[src/rtl/fetch_stage_if.sv]
// rtl/fetch_stage_if.sv - instruction-memory req/ack bus between fetch_stage and imem
interface fetch_stage_if #(
    parameter int PC_WIDTH = 32
);
    logic                imem_req;
    logic [PC_WIDTH-1:0] imem_addr;
    logic                imem_ack;
    logic [31:0]         imem_rdata;

    // fetch_stage drives the request, memory answers with ack/rdata
    modport master (
        output imem_req,
        output imem_addr,
        input  imem_ack,
        input  imem_rdata
    );

    modport slave (
        input  imem_req,
        input  imem_addr,
        output imem_ack,
        output imem_rdata
    );
endinterface

[src/rtl/fetch_stage.sv]
// rtl/fetch_stage.sv - instruction fetch stage with IF/ID register, skid buffer and redirects (optional FETCH_PERF_EN counters)
module fetch_stage #(
    parameter int                 PC_WIDTH = 32,
    parameter logic [PC_WIDTH-1:0] RESET_PC = '0
) (
    input  logic                clk,
    input  logic                rst,
    fetch_stage_if.master       imem,
    input  logic                stall,
    input  logic                branch_taken,
    input  logic [PC_WIDTH-1:0] branch_target,
    input  logic                jump,
    input  logic [25:0]         jump_index,
    output logic                if_valid,
    output logic [31:0]         if_instr,
    output logic [PC_WIDTH-1:0] if_pc4,
    output logic [5:0]          opcode
`ifdef FETCH_PERF_EN
    ,
    output logic [31:0]         fetch_count,
    output logic [31:0]         stall_count
`endif
);

    typedef enum logic [1:0] {
        ST_FETCH,
        ST_HOLD,
        ST_DRAIN
    } state_t;

    state_t              state_q;
    logic [PC_WIDTH-1:0] pc_q;
    logic                req_q;
    logic [PC_WIDTH-1:0] req_addr_q;
    logic                if_valid_q;
    logic [31:0]         if_instr_q;
    logic [PC_WIDTH-1:0] if_pc4_q;
    logic                skid_valid_q;
    logic [31:0]         skid_instr_q;
    logic [PC_WIDTH-1:0] skid_pc4_q;

    logic                redirect;
    logic [PC_WIDTH-1:0] redirect_pc;
    logic                ack_v;
    logic [PC_WIDTH-1:0] req_pc4;

    // Branch from EX is older than a jump in ID, so it wins the target select.
    // An ack only counts while our own request is up; stale acks after reset are dropped.
    always_comb begin
        redirect    = branch_taken | jump;
        redirect_pc = branch_taken ? branch_target
                                   : {if_pc4_q[PC_WIDTH-1:28], jump_index, 2'b00};
        ack_v       = imem.imem_ack & req_q;
        req_pc4     = req_addr_q + PC_WIDTH'(4);
    end

    // Fetch FSM: owns the PC, the outstanding request, the skid buffer and IF/ID.
    always_ff @(posedge clk or posedge rst) begin
        if (rst) begin
            state_q      <= ST_FETCH;
            pc_q         <= RESET_PC;
            req_q        <= 1'b0;
            req_addr_q   <= RESET_PC;
            if_valid_q   <= 1'b0;
            if_instr_q   <= 32'h0;
            if_pc4_q     <= '0;
            skid_valid_q <= 1'b0;
            skid_instr_q <= 32'h0;
            skid_pc4_q   <= '0;
        end else begin
            case (state_q)
                ST_FETCH: begin
                    if (!req_q) begin
                        // First cycle out of reset: open the request at the current pc,
                        // or straight at the redirect target if one is already pending.
                        req_q      <= 1'b1;
                        req_addr_q <= redirect ? redirect_pc : pc_q;
                        pc_q       <= redirect ? redirect_pc : pc_q;
                        if (redirect) begin
                            if_valid_q   <= 1'b0;
                            if_instr_q   <= 32'h0;
                            skid_valid_q <= 1'b0;
                        end
                    end else if (redirect) begin
                        if_valid_q   <= 1'b0;
                        if_instr_q   <= 32'h0;
                        skid_valid_q <= 1'b0;
                        pc_q         <= redirect_pc;
                        if (ack_v) begin
                            // Wrong-path word arrived this cycle: drop it, restart at target.
                            req_addr_q <= redirect_pc;
                        end else begin
                            // Memory still owes us the old word; wait it out at the old address.
                            state_q <= ST_DRAIN;
                        end
                    end else if (ack_v) begin
                        pc_q <= req_pc4;
                        if (stall) begin
                            skid_valid_q <= 1'b1;
                            skid_instr_q <= imem.imem_rdata;
                            skid_pc4_q   <= req_pc4;
                            req_q        <= 1'b0;
                            state_q      <= ST_HOLD;
                        end else begin
                            if_valid_q <= 1'b1;
                            if_instr_q <= imem.imem_rdata;
                            if_pc4_q   <= req_pc4;
                            req_addr_q <= req_pc4;
                        end
                    end
                end

                ST_HOLD: begin
                    if (redirect) begin
                        if_valid_q   <= 1'b0;
                        if_instr_q   <= 32'h0;
                        skid_valid_q <= 1'b0;
                        pc_q         <= redirect_pc;
                        req_q        <= 1'b1;
                        req_addr_q   <= redirect_pc;
                        state_q      <= ST_FETCH;
                    end else if (!stall) begin
                        if_valid_q   <= skid_valid_q;
                        if_instr_q   <= skid_instr_q;
                        if_pc4_q     <= skid_pc4_q;
                        skid_valid_q <= 1'b0;
                        req_q        <= 1'b1;
                        req_addr_q   <= pc_q;
                        state_q      <= ST_FETCH;
                    end
                end

                ST_DRAIN: begin
                    // IF/ID is already flushed; later redirects only move the pc.
                    if (redirect) begin
                        pc_q <= redirect_pc;
                    end
                    if (ack_v) begin
                        req_addr_q <= redirect ? redirect_pc : pc_q;
                        state_q    <= ST_FETCH;
                    end
                end

                default: begin
                    state_q <= ST_FETCH;
                end
            endcase
        end
    end

    assign imem.imem_req  = req_q;
    assign imem.imem_addr = req_addr_q;
    assign if_valid       = if_valid_q;
    assign if_instr       = if_instr_q;
    assign if_pc4         = if_pc4_q;
    assign opcode         = if_instr_q[31:26];

`ifdef FETCH_PERF_EN
    logic fetch_accept;

    // Only acks that actually land in IF/ID or the skid buffer are counted.
    always_comb begin
        fetch_accept = (state_q == ST_FETCH) & ack_v & ~redirect;
    end

    logic [31:0] fetch_count_q;
    logic [31:0] stall_count_q;

    // Saturating performance counters.
    always_ff @(posedge clk or posedge rst) begin
        if (rst) begin
            fetch_count_q <= 32'h0;
            stall_count_q <= 32'h0;
        end else begin
            if (fetch_accept && fetch_count_q != 32'hFFFF_FFFF) begin
                fetch_count_q <= fetch_count_q + 32'd1;
            end
            if (stall && if_valid_q && stall_count_q != 32'hFFFF_FFFF) begin
                stall_count_q <= stall_count_q + 32'd1;
            end
        end
    end

    assign fetch_count = fetch_count_q;
    assign stall_count = stall_count_q;
`endif

endmodule

[src/flat_wrapper.sv]
// flat-port wrapper written by rule: the top's interface ports become plain ports
module fetch_stage_flat 
#(
    parameter int                 PC_WIDTH = 32,
    parameter logic [PC_WIDTH-1:0] RESET_PC = '0
)
  (clk, rst, stall, branch_taken, branch_target, jump, jump_index, if_valid, if_instr, if_pc4, opcode, imem_imem_req, imem_imem_addr, imem_imem_ack, imem_imem_rdata);
  fetch_stage_if #(.PC_WIDTH(PC_WIDTH)) imem_i ();
  input  logic clk;
  input  logic rst;
  input  logic stall;
  input  logic branch_taken;
  input  logic [PC_WIDTH-1:0] branch_target;
  input  logic jump;
  input  logic [25:0] jump_index;
  output logic if_valid;
  output logic [31:0] if_instr;
  output logic [PC_WIDTH-1:0] if_pc4;
  output logic [5:0] opcode;
  output wire logic [$bits(imem_i.imem_req)-1:0] imem_imem_req;
  output wire logic [$bits(imem_i.imem_addr)-1:0] imem_imem_addr;
  input wire logic [$bits(imem_i.imem_ack)-1:0] imem_imem_ack;
  input wire logic [$bits(imem_i.imem_rdata)-1:0] imem_imem_rdata;
  assign imem_imem_req = imem_i.imem_req;
  assign imem_imem_addr = imem_i.imem_addr;
  assign imem_i.imem_ack = imem_imem_ack;
  assign imem_i.imem_rdata = imem_imem_rdata;
  fetch_stage #(.PC_WIDTH(PC_WIDTH), .RESET_PC(RESET_PC)) u_core (.clk(clk), .rst(rst), .imem(imem_i), .stall(stall), .branch_taken(branch_taken), .branch_target(branch_target), .jump(jump), .jump_index(jump_index), .if_valid(if_valid), .if_instr(if_instr), .if_pc4(if_pc4), .opcode(opcode));
endmodule
[config.mk]
export PLATFORM = asap7
export DESIGN_NAME = fetch_stage_flat
export DESIGN_NICKNAME = d
export VERILOG_FILES = /design/src/rtl/fetch_stage_if.sv /design/src/rtl/fetch_stage.sv /design/src/flat_wrapper.sv
export SDC_FILE = /design/constraint.sdc
export NUM_CORES = 1
export LEC_CHECK = 0
export BUFFER_PORTS_ARGS = -buffer_cell BUFx2_ASAP7_75t_R
export CAP_MARGIN = 0
export CORE_ASPECT_RATIO = 0.7
export CORE_UTILIZATION = 55
export CORNER = TC
export CTS_BUF_LIST = BUFx8_ASAP7_75t_R
export DETAILED_ROUTE_END_ITERATION = 7
export PLACE_DENSITY_LB_ADDON = 0.2
export SYNTH_ARGS = -nofsm -noshare
export SYNTH_HDL_FRONTEND = slang
export SYNTH_SLANG_ARGS = --single-unit
[constraint.sdc]
# times in ps, capacitances in fF
create_clock -name clk -period 1030 [get_ports clk]
set_clock_uncertainty 15 [all_clocks]
set_input_delay 309 -clock clk [delete_from_list [all_inputs] [get_ports clk]]
set_output_delay 309 -clock clk [all_outputs]
set_load 0.5 [all_outputs]
==> results of run 1 <==
[layout by cell type, fill, tap and decap left out, types with 25 or more instances in the layout]
master	instances
DFFASRHQNx1	197
OR2x2	25
AOI21x1	87
NAND2x1	107
AO21x1	91
BUFx2	199
AND3x1	25
OA211x2	83
OR3x1	39
INVx1	146
NOR2x1	28
AO221x1	31
AND2x2	42
TIEHIx1	197
OA21x2	93
OAI21x1	34
[registers in the layout, summed over array words and instances, names as in the netlist]
| register | flops |
|---|---|
| u_core.imem.imem_addr | 32 |
| u_core.skid_valid_q | 1 |
| u_core.pc_q | 32 |
| u_core.state_q | 2 |
| u_core.imem.imem_req | 1 |
| u_core.if_valid | 1 |
| u_core.skid_instr_q | 32 |
| u_core.if_pc4 | 32 |
| u_core.if_instr | 32 |
| u_core.skid_pc4_q | 32 |
[cell type report]
cell class,count,area [sq um],area share
inverters,141,6.211,0.03202
clock buffers,18,3.149,0.01623
repair buffers,211,16.02,0.08259
multi-input cells,767,81.28,0.4190
flip-flops and latches,197,74.68,0.3849
tie cells,197,8.617,0.04442
clock inverters,14,0.8894,0.004584
well taps,108,3.149,0.01623
[power by group through the flow]
stage,Sequential [mW],Combinational (mW),Clock (mW)
floorplan,0.343,0.208,0
global placement,0.351,0.267,0
detailed placement,0.352,0.270,0
CTS,0.347,0.271,0.144
global route,0.351,0.286,0.151
finish,0.348,0.272,0.143
[stage by stage]
step / area, sq um / total power, mW / hold slack (ps) / setup slack (ps)
after floorplan: 178.0 / 0.5514 / 38.76 / 166.4
after global placement: 189.5 / 0.6182 / 40.44 / 239.8
after detailed placement: 189.5 / 0.6222 / 40.95 / 235.0
after CTS: 193.6 / 0.7620 / 40.45 / 301.4
after global routing: 194.0 / 0.7878 / 41.85 / 270.6
final: 194.0 / 0.7625 / 40.20 / 278.3
[path summary, 6_finish.rpt]
path / to / slack, ps / startpoint / cells after the start
min: u_core.skid_pc4_q[5]$_DFFE_PP0P_ / 40 / u_core.skid_pc4_q[5]$_DFFE_PP0P_ / 1
max reg2reg: u_core.pc_q[0]$_DFFE_PP0P_ / 406 / u_core.imem.imem_req$_DFFE_PP0P_ / 7
max: u_core.skid_pc4_q[16]$_DFFE_PP0P_ / 278 / branch_taken / 9
min in group asynchronous: u_core.if_instr[27]$_DFFE_PP0P_ / 251 / rst / 2
max in group asynchronous: u_core.skid_valid_q$_DFFE_PP0P_ / 518 / rst / 4
min reg2reg: u_core.skid_pc4_q[5]$_DFFE_PP0P_ / 40 / u_core.skid_pc4_q[5]$_DFFE_PP0P_ / 1
[cell families (layout without fill, tap and decap cells)]
| family | after synthesis | count (layout) | synth area share |
|---|---|---|---|
| AO/OA/AOI/OAI | 460 | 460 | 0.3089 |
| XOR/XNOR | 22 | 22 | 0.02092 |
| buffers and inverters | 239 | 384 | 0.07910 |
| flip-flops | 197 | 197 | 0.4409 |
| other | 1 | 197 | 0.0002582 |
| AND/OR/NAND/NOR | 285 | 285 | 0.1499 |
[routing by layer]
layer,wire (um),track usage,vias up
M6,0,0,0
M3,1847,0.2276,1145
M2,1539,0.3356,7244
M7,0,0,-
M5,132,0.02926,4
M4,648,0.05228,162
M1,-,-,4604
[synthesized netlist by cell type, drive strengths merged (31+ instances only)]
cell       instances
AOI21             87
OA211             83
AO221             31
AND2              42
DFFASRHQN        197
INV              141
OR3               39
AO21              92
OA21              93
OAI21             34
NAND2            107
BUF               98
[worst max-delay path, cell delays in order]
cell and delay (ps):
BUFx2 77, OR2x2 69, OR3x1 26, BUFx3 47, OA21x2 46, AND3x1 55
BUFx3 66, NOR2x1 26, AO21x1 27
==> out/qor.csv, run 1 <==
metric,value,unit
worst hold path type,register to register,
"Primary FF master, synth",DFFASRHQNx1,
post-detail-place hpwl,2.944,mm
Fill cells,1642,
drt via density,7.961,
CTS tree,built,
Die ar.,383.3,sq um
share of power burned in registers,0.456,
Buffers on Ports,199,
switching pwr,0.2660,mW
Synth Register Bits,197,
status,"complete, no violations",
clock tree root buffer cell,BUFx8,
Sink Count,197,
Fin. Hold Viols,0,
Int Power,0.4963,mW
share of layout cells above drive strength 1,0.3327,
Yosys warnings,1,
Final min period,751.7,ps
clock power share,0.187,
Die X,22.98,um
Yosys top cell area share,0.4409,
post-CTS sizing,0,
Final Core Density,0.6367,
Placed Instances,1620,
first-pass GRT wire length,6.299,mm
Routed WL,4.169,mm
drt wl/cell,2.522,um
Crit Path Class,input port to register,
Core Rows,54,
Max Fclk,1330,MHz
worst path required time,1074,ps
Slew Limit Fails,0,
mean cell area of the mapped netlist,0.1407,sq um
Final ANT Viol Nets,0,
Area Overhead vs Synth,14.53,%
vias in the first global route,11415,
worst-margin pin slew,264.9,ps
Comb power frac,0.356,
worst-path maximum fanout,38,
relative slew slack,0.1722,
TritonCTS Buffers,17,
number of I/O pins,200,
Vias,13159,
"Cell Area, Synth",169.4,sq um
DR iter-0 viols,403,
Layout Cells excl Fill,1653,
Worst VDD drop,1503,uV
cts hold-fix bufs,0,
gr ovfl total,0,
Max Cap Viol,0,
Antenna Cells,0,
CP Capture Type,register,
Post CTS Setup Buffer Count,0,
drt drc,0,
core area,304.7,sq um
clock slew at reported path FFs,18,ps
GRT Overall Usage,0.1296,
post-synthesis sequential area ratio,0.4409,
routability cong.,0.6181,
Power Dens Cells,3930,nW/um^2
nets@finish,1628,
LEAKAGE,125.4,nW
die height,16.68,um
leading area contributor after synthesis,DFFASRHQNx1,
worst skew pair latency,68,ps
fin crit share,0.7298,
Pre-Repair DR Iteration Count,4,
Final setup viols,0,
htree depth,4,
Net Sw Frac,0.3489,
synth unique cells,31,
largest cells by area after synthesis,"DFFASRHQNx1 44%, AOI21x1 6.0%, OA211x2 5.7%",
Post-synth ARST share,1.000,
RSZ-0062 raised after global routing,no,
Worst setup SP type,input port,
Mapped Cells,1204,
pin count of the biggest net entering global routing,134,
clk buf depth,2,
WP data arrival,795,ps
initial core utilization,0.5559,
post-route setup TNS,0,ps
No activity file was read; power rests on OpenSTA's default activity.
==> inputs of run 2 (changes only) <==
- CORE_UTILIZATION: 55 -> 54
- clock period: 1030 -> 610 ps (I/O delays scaled with it)
==> out/qor.csv, run 2 (synthesis gave the netlist of run 1 again) <==
metric,value,unit,change
status,"complete, no violations",,
clk buf depth,2,,unchanged
Fin. Hold Viols,0,,unchanged
clock power share,0.195,,+0.008
drt wl/cell,2.508,um,-0.56%
post-detail-place hpwl,3.054,mm,+3.7%
Area Overhead vs Synth,15.95,%,
die height,16.82,um,+0.82%
routability cong.,0.6028,,-2.5%
post-CTS sizing,0,,unchanged
Final ANT Viol Nets,0,,unchanged
critical path's most frequent cell,BUFx3,,
Hold Slack,41.07,ps,+0.8686 ps
DR iter-0 viols,418,,+3.7%
share of power burned in registers,0.450,,-0.006
Pre-Repair DR Iteration Count,4,,unchanged
number of I/O pins,200,,unchanged
worst path required time,412,ps,-662 ps
Int Power,0.8466,mW,+71%
CP max stage delay,69,ps,-7 ps
Fill cells,1715,,+4.4%
"commonest non-fill, non-tap cell in the layout",BUFx2,,
share of layout cells above drive strength 1,0.3436,,+0.01088
Comb power frac,0.355,,about the same
pin count of the biggest net entering global routing,110,,-18%
drt drc,0,,unchanged
drt via density,7.912,,-0.61%
htree depth,4,,unchanged
Worst setup SP type,register,,
CTS tree,built,,
Die ar.,389.6,sq um,+1.7%
cts hold-fix bufs,0,,unchanged
TritonCTS Buffers,17,,unchanged
switching pwr,0.4577,mW,+72%
Antenna Cells,0,,unchanged
register area,74.68,sq um,unchanged
"commonest cells after routing, fill and taps aside","199 x BUFx2, 197 x DFFASRHQNx1, 197 x TIEHIx1",,
RSZ-0062 raised after global routing,no,,
Max Fclk,1949,MHz,
WP data arrival,315,ps,-480 ps
first-pass GRT wire length,6.372,mm,+1.2%
LEAKAGE,129.0,nW,+2.9%
area of the multi-input gates,81.27,sq um,about the same
Sink Count,197,,unchanged
worst-margin pin slew,180.7,ps,-84.23 ps
Crit Path Class,register to primary output,,
core area,307.8,sq um,+1.0%
Net Sw Frac,0.3509,,+0.001979
Buffers on Ports,199,,unchanged
clock tree root buffer cell,BUFx8,,
Routed WL,4.191,mm,+0.53%
nets@finish,1647,,+1.2%
CP Capture Type,primary output,,
Die X,23.17,um,+0.84%
gr ovfl total,0,,unchanged
Worst VDD drop,2944,uV,+96%
Power Dens Cells,6641,nW/um^2,+69%
GRT Overall Usage,0.1298,,+0.0001442
worst-path maximum fanout,20,,-47%
Final min period,513.1,ps,
clock slew at reported path FFs,21,ps,+3 ps
Max Cap Viol,0,,unchanged
vias in the first global route,11648,,+2.0%
fin crit share,0.8412,,
"Cell Chain, Critical Path","BUFx3, INVx1, BUFx3, BUFx2",,
Core Rows,54,,unchanged
slowest CP cell,INVx1,,
worst skew pair latency,68,ps,about the same
Slew Limit Fails,0,,unchanged
total power,1.304,mW,+71%
worst hold path type,register to register,,
post-route setup TNS,0,ps,unchanged
relative slew slack,0.4354,,+0.2632
initial core utilization,0.5502,,-0.005687
Post CTS Setup Buffer Count,0,,unchanged
Vias,13221,,+0.47%
Final setup viols,0,,unchanged
[run 2: cell count changes in the layout (fill, tap and decap cells not counted)]
cell	before	now
INVx4	4	1
BUFx3	9	23
BUFx6f	2	7
INVx6	0	1
CKINVDCx5p33	0	1
AO21x2	1	0
INVx2	2	5
BUFx8	18	19
AO21x1	91	92
INVx5	1	3
INVx1	146	140
[run 2: worst paths after layout]
check / slack [ps] / endpoint / start / cells after the start
max: 97 / imem_imem_req / u_core.imem.imem_req$_DFFE_PP0P_ / 4
min: 41 / u_core.skid_pc4_q[26]$_DFFE_PP0P_ / u_core.skid_pc4_q[26]$_DFFE_PP0P_ / 1
max reg2reg: 107 / u_core.imem.imem_addr[31]$_DFFE_PP0P_ / u_core.imem.imem_addr[2]$_DFFE_PP0P_ / 7
min reg2reg: 41 / u_core.skid_pc4_q[26]$_DFFE_PP0P_ / u_core.skid_pc4_q[26]$_DFFE_PP0P_ / 1
max in group asynchronous: 360 / u_core.pc_q[25]$_DFFE_PP0P_ / rst / 3
min in group asynchronous: 117 / u_core.if_instr[22]$_DFFE_PP0P_ / rst / 2
[run 2: power by group through the flow]
stage	sequential (mW)	combinational (mW)	clock (mW)
after global routing	0.594	0.487	0.268
after floorplan	0.578	0.351	0
final	0.587	0.463	0.254
after CTS	0.586	0.462	0.256
after detailed placement	0.595	0.460	0
after global placement	0.594	0.455	0
[run 2: layout make-up]
cell class	instances	share of cell area
clock inverter	12	0.005939
timing repair buffer	230	0.09153
multi-input combinational	767	0.4138
inverter	141	0.03170
clock buffer	19	0.01693
tap	108	0.01603
sequential	197	0.3802
tie	197	0.04387
[run 2: metal layers]
layer,vias to the layer above,routed length (um),track usage
M3,1172,1809,0.2228
M1,4641,-,-
M5,2,146,0.03015
M6,2,0,0
M2,7241,1556,0.3317
M7,-,2,0
M4,163,676,0.06158
[run 2: metrics by stage]
stage	std cells	util	cell area (sq um)	worst slack (ps)
after floorplan	1400	-	178.0	98.00
after global placement	1639	0.6220	191.5	61.65
after detailed placement	1639	0.6220	191.5	51.93
after CTS	1670	0.6366	196.0	97.57
after global routing	1671	0.6380	196.4	80.11
final	1671	0.6380	196.4	96.87
[run 2: critical path: cells and delay by family (launching register included)]
| family | cells | cell delay (ps) |
|---|---|---|
| buf+inv | 4 | 186 |
| flops | 1 | 57 |
==> inputs of run 3 (changes only) <==
- CORE_UTILIZATION: 54 -> 55
- clock period: 610 -> 480 ps (I/O delays scaled with it)
==> out/qor.csv, run 3 (synthesis gave the netlist of run 1 again) <==
metric,value,unit,change
TritonCTS Buffers,17,,unchanged
first-pass GRT wire length,6.457,mm,+1.3%
Core Rows,54,,unchanged
Worst setup SP type,register,,
clock tree root buffer cell,BUFx8,,
Net Sw Frac,0.3513,,+0.0004047
initial core utilization,0.5559,,+0.005687
post-route setup TNS,0,ps,unchanged
Worst VDD drop,3583,uV,+22%
Area Overhead vs Synth,17.58,%,
Final min period,440.5,ps,
Slew Limit Fails,0,,unchanged
CP max stage delay,68,ps,about the same
htree depth,4,,unchanged
CTS tree,built,,
worst reg-to-reg setup slack,39,ps,-67 ps
clk buf depth,2,,unchanged
Die X,22.98,um,-0.83%
worst path required time,526,ps,+114 ps
RSZ-0062 raised after global routing,no,,
RR Startpoint,u_core.imem.imem_addr[4]$_DFFE_PP0P_,,
drt via density,7.908,,about the same
status,"complete, no violations",,
WL M2,1.514,mm,-2.7%
Post CTS Setup Buffer Count,0,,unchanged
M3 routed WL,1.889,mm,+4.4%
relative slew slack,0.5066,,+0.07128
cts hold-fix bufs,0,,unchanged
die height,16.68,um,-0.81%
pin count of the biggest net entering global routing,77,,-30%
WP data arrival,486,ps,+171 ps
"Cell Chain, Critical Path","OR5x1, OR4x1, OR4x1, OR5x1, XNOR2x1, AO21x1, OA211x2",,
Antenna Cells,0,,unchanged
worst-path maximum fanout,8,,-60%
worst skew pair latency,68,ps,about the same
Min-Delay Path Depth,1,,unchanged
Pre-Repair DR Iteration Count,4,,unchanged
switching pwr,0.5863,mW,+28%
GRT Overall Usage,0.1325,,+0.002733
Int Power,1.082,mW,+28%
vias in the first global route,11777,,+1.1%
Setup crit start,u_core.imem.imem_addr[4]$_DFFE_PP0P_,,
M4 wire len,663,um,-1.9%
post-detail-place hpwl,3.126,mm,+2.4%
Comb power frac,0.362,,+0.007
clock power share,0.195,,about the same
"commonest cells after routing, fill and taps aside","199 x BUFx2, 197 x DFFASRHQNx1, 197 x TIEHIx1",,
post-CTS sizing,0,,unchanged
Routed WL,4.217,mm,+0.62%
gr ovfl total,0,,unchanged
Sink Count,197,,unchanged
Buffers on Ports,199,,unchanged
worst hold path type,register to register,,
nets@finish,1668,,+1.3%
RR Endpoint,u_core.pc_q[31]$_DFFE_PP0P_,,
CP Capture Type,register,,
Max Fclk,2270,MHz,
Vias,13389,,+1.3%
drt drc,0,,unchanged
Power Dens Cells,8380,nW/um^2,+26%
number of I/O pins,200,,unchanged
Worst R2R Path Depth,7,,unchanged
drt wl/cell,2.491,um,-0.69%
worst hold endpoint,u_core.skid_pc4_q[7]$_DFFE_PP0P_,,
core area,304.7,sq um,-1.0%
routability cong.,0.6444,,+6.9%
share of layout cells above drive strength 1,0.3527,,+0.009111
Max Cap Viol,0,,unchanged
min-delay src,u_core.skid_pc4_q[7]$_DFFE_PP0P_,,
DR iter-0 viols,372,,-11%
Die ar.,383.3,sq um,-1.6%
clock slew at reported path FFs,20,ps,-2 ps
top sig layer,M6,,
worst-margin pin slew,157.9,ps,-22.81 ps
Fin. Hold Viols,0,,unchanged
LEAKAGE,132.4,nW,+2.7%
Final ANT Viol Nets,0,,unchanged
share of power burned in registers,0.443,,-0.007
Final setup viols,0,,unchanged
total power,1.669,mW,+28%
slowest CP cell,OR4x1,,
"commonest non-fill, non-tap cell in the layout",BUFx2,,
Crit Path Class,register to register,,
fin crit share,0.9178,,
==> run 3: cell count changes in the layout (fill, tap and decap cells not counted), sizes merged <==
cell / before / now
BUF: 249 / 269
CKINVDC: 1 / 4
INV: 152 / 151
==> run 3: worst max-delay path by stage <==
stage                                                       to  slack [ps]  cells past startpoint
after floorplan           u_core.imem.imem_addr[5]$_DFFE_PP0P_           7                      9
after global placement              u_core.pc_q[6]$_DFFE_PP0P_          26                     10
after detailed placement  u_core.imem.imem_addr[6]$_DFFE_PP0P_          22                     10
after CTS                          u_core.pc_q[31]$_DFFE_PP0P_          44                      7
after global routing               u_core.pc_q[31]$_DFFE_PP0P_          33                      7
final                              u_core.pc_q[31]$_DFFE_PP0P_          39                      7
==> run 3: cell type report <==
cell class	count	area, sq um
Clock buffer	18	3.149
Timing Repair Buffer	251	19.99
Sequential cell	197	74.68
Multi-Input combinational cell	767	81.28
Tap cell	108	3.149
Tie cell	197	8.617
Fill cell	1640	105.5
Clock inverter	14	2.070
Inverter	141	6.226
==> run 3: stage by stage <==
stage / util / worst slack (ps) / instances / instance area (sq um) / hold slack (ps)
2_1_floorplan: - / 7.004 / 1400 / 178.0 / 38.76
3_3_place_gp: 0.6365 / 26.25 / 1661 / 193.9 / 40.52
3_5_place_dp: 0.6365 / 21.64 / 1661 / 193.9 / 40.79
4_1_cts: 0.6537 / 43.87 / 1693 / 199.2 / 40.20
5_1_grt: 0.6537 / 33.23 / 1693 / 199.2 / 42.40
6_report: 0.6537 / 39.46 / 1693 / 199.2 / 40.44
==> run 3: critical path, delay by kind of cell (launching register included) <==
kind	cells	cell delay (ps)
AO/OA/AOI/OAI	2	60
XOR/XNOR	1	34
flip-flops	1	67
AND/OR/NAND/NOR	4	253
==> run 3: power groups by stage <==
stage	combinational [mW]	clock, mW	sequential, mW
after floorplan	0.446	0	0.734
final	0.605	0.325	0.739
after CTS	0.604	0.329	0.738
after detailed placement	0.603	0	0.749
after global routing	0.637	0.343	0.746
after global placement	0.597	0	0.747
==> run 3: routing by layer <==
metal,vias to the layer above,GRT usage
M4,167,0.05299
M3,1169,0.2366
M2,7366,0.3375
M6,0,0
M7,-,0
M1,4684,-
M5,3,0.03084
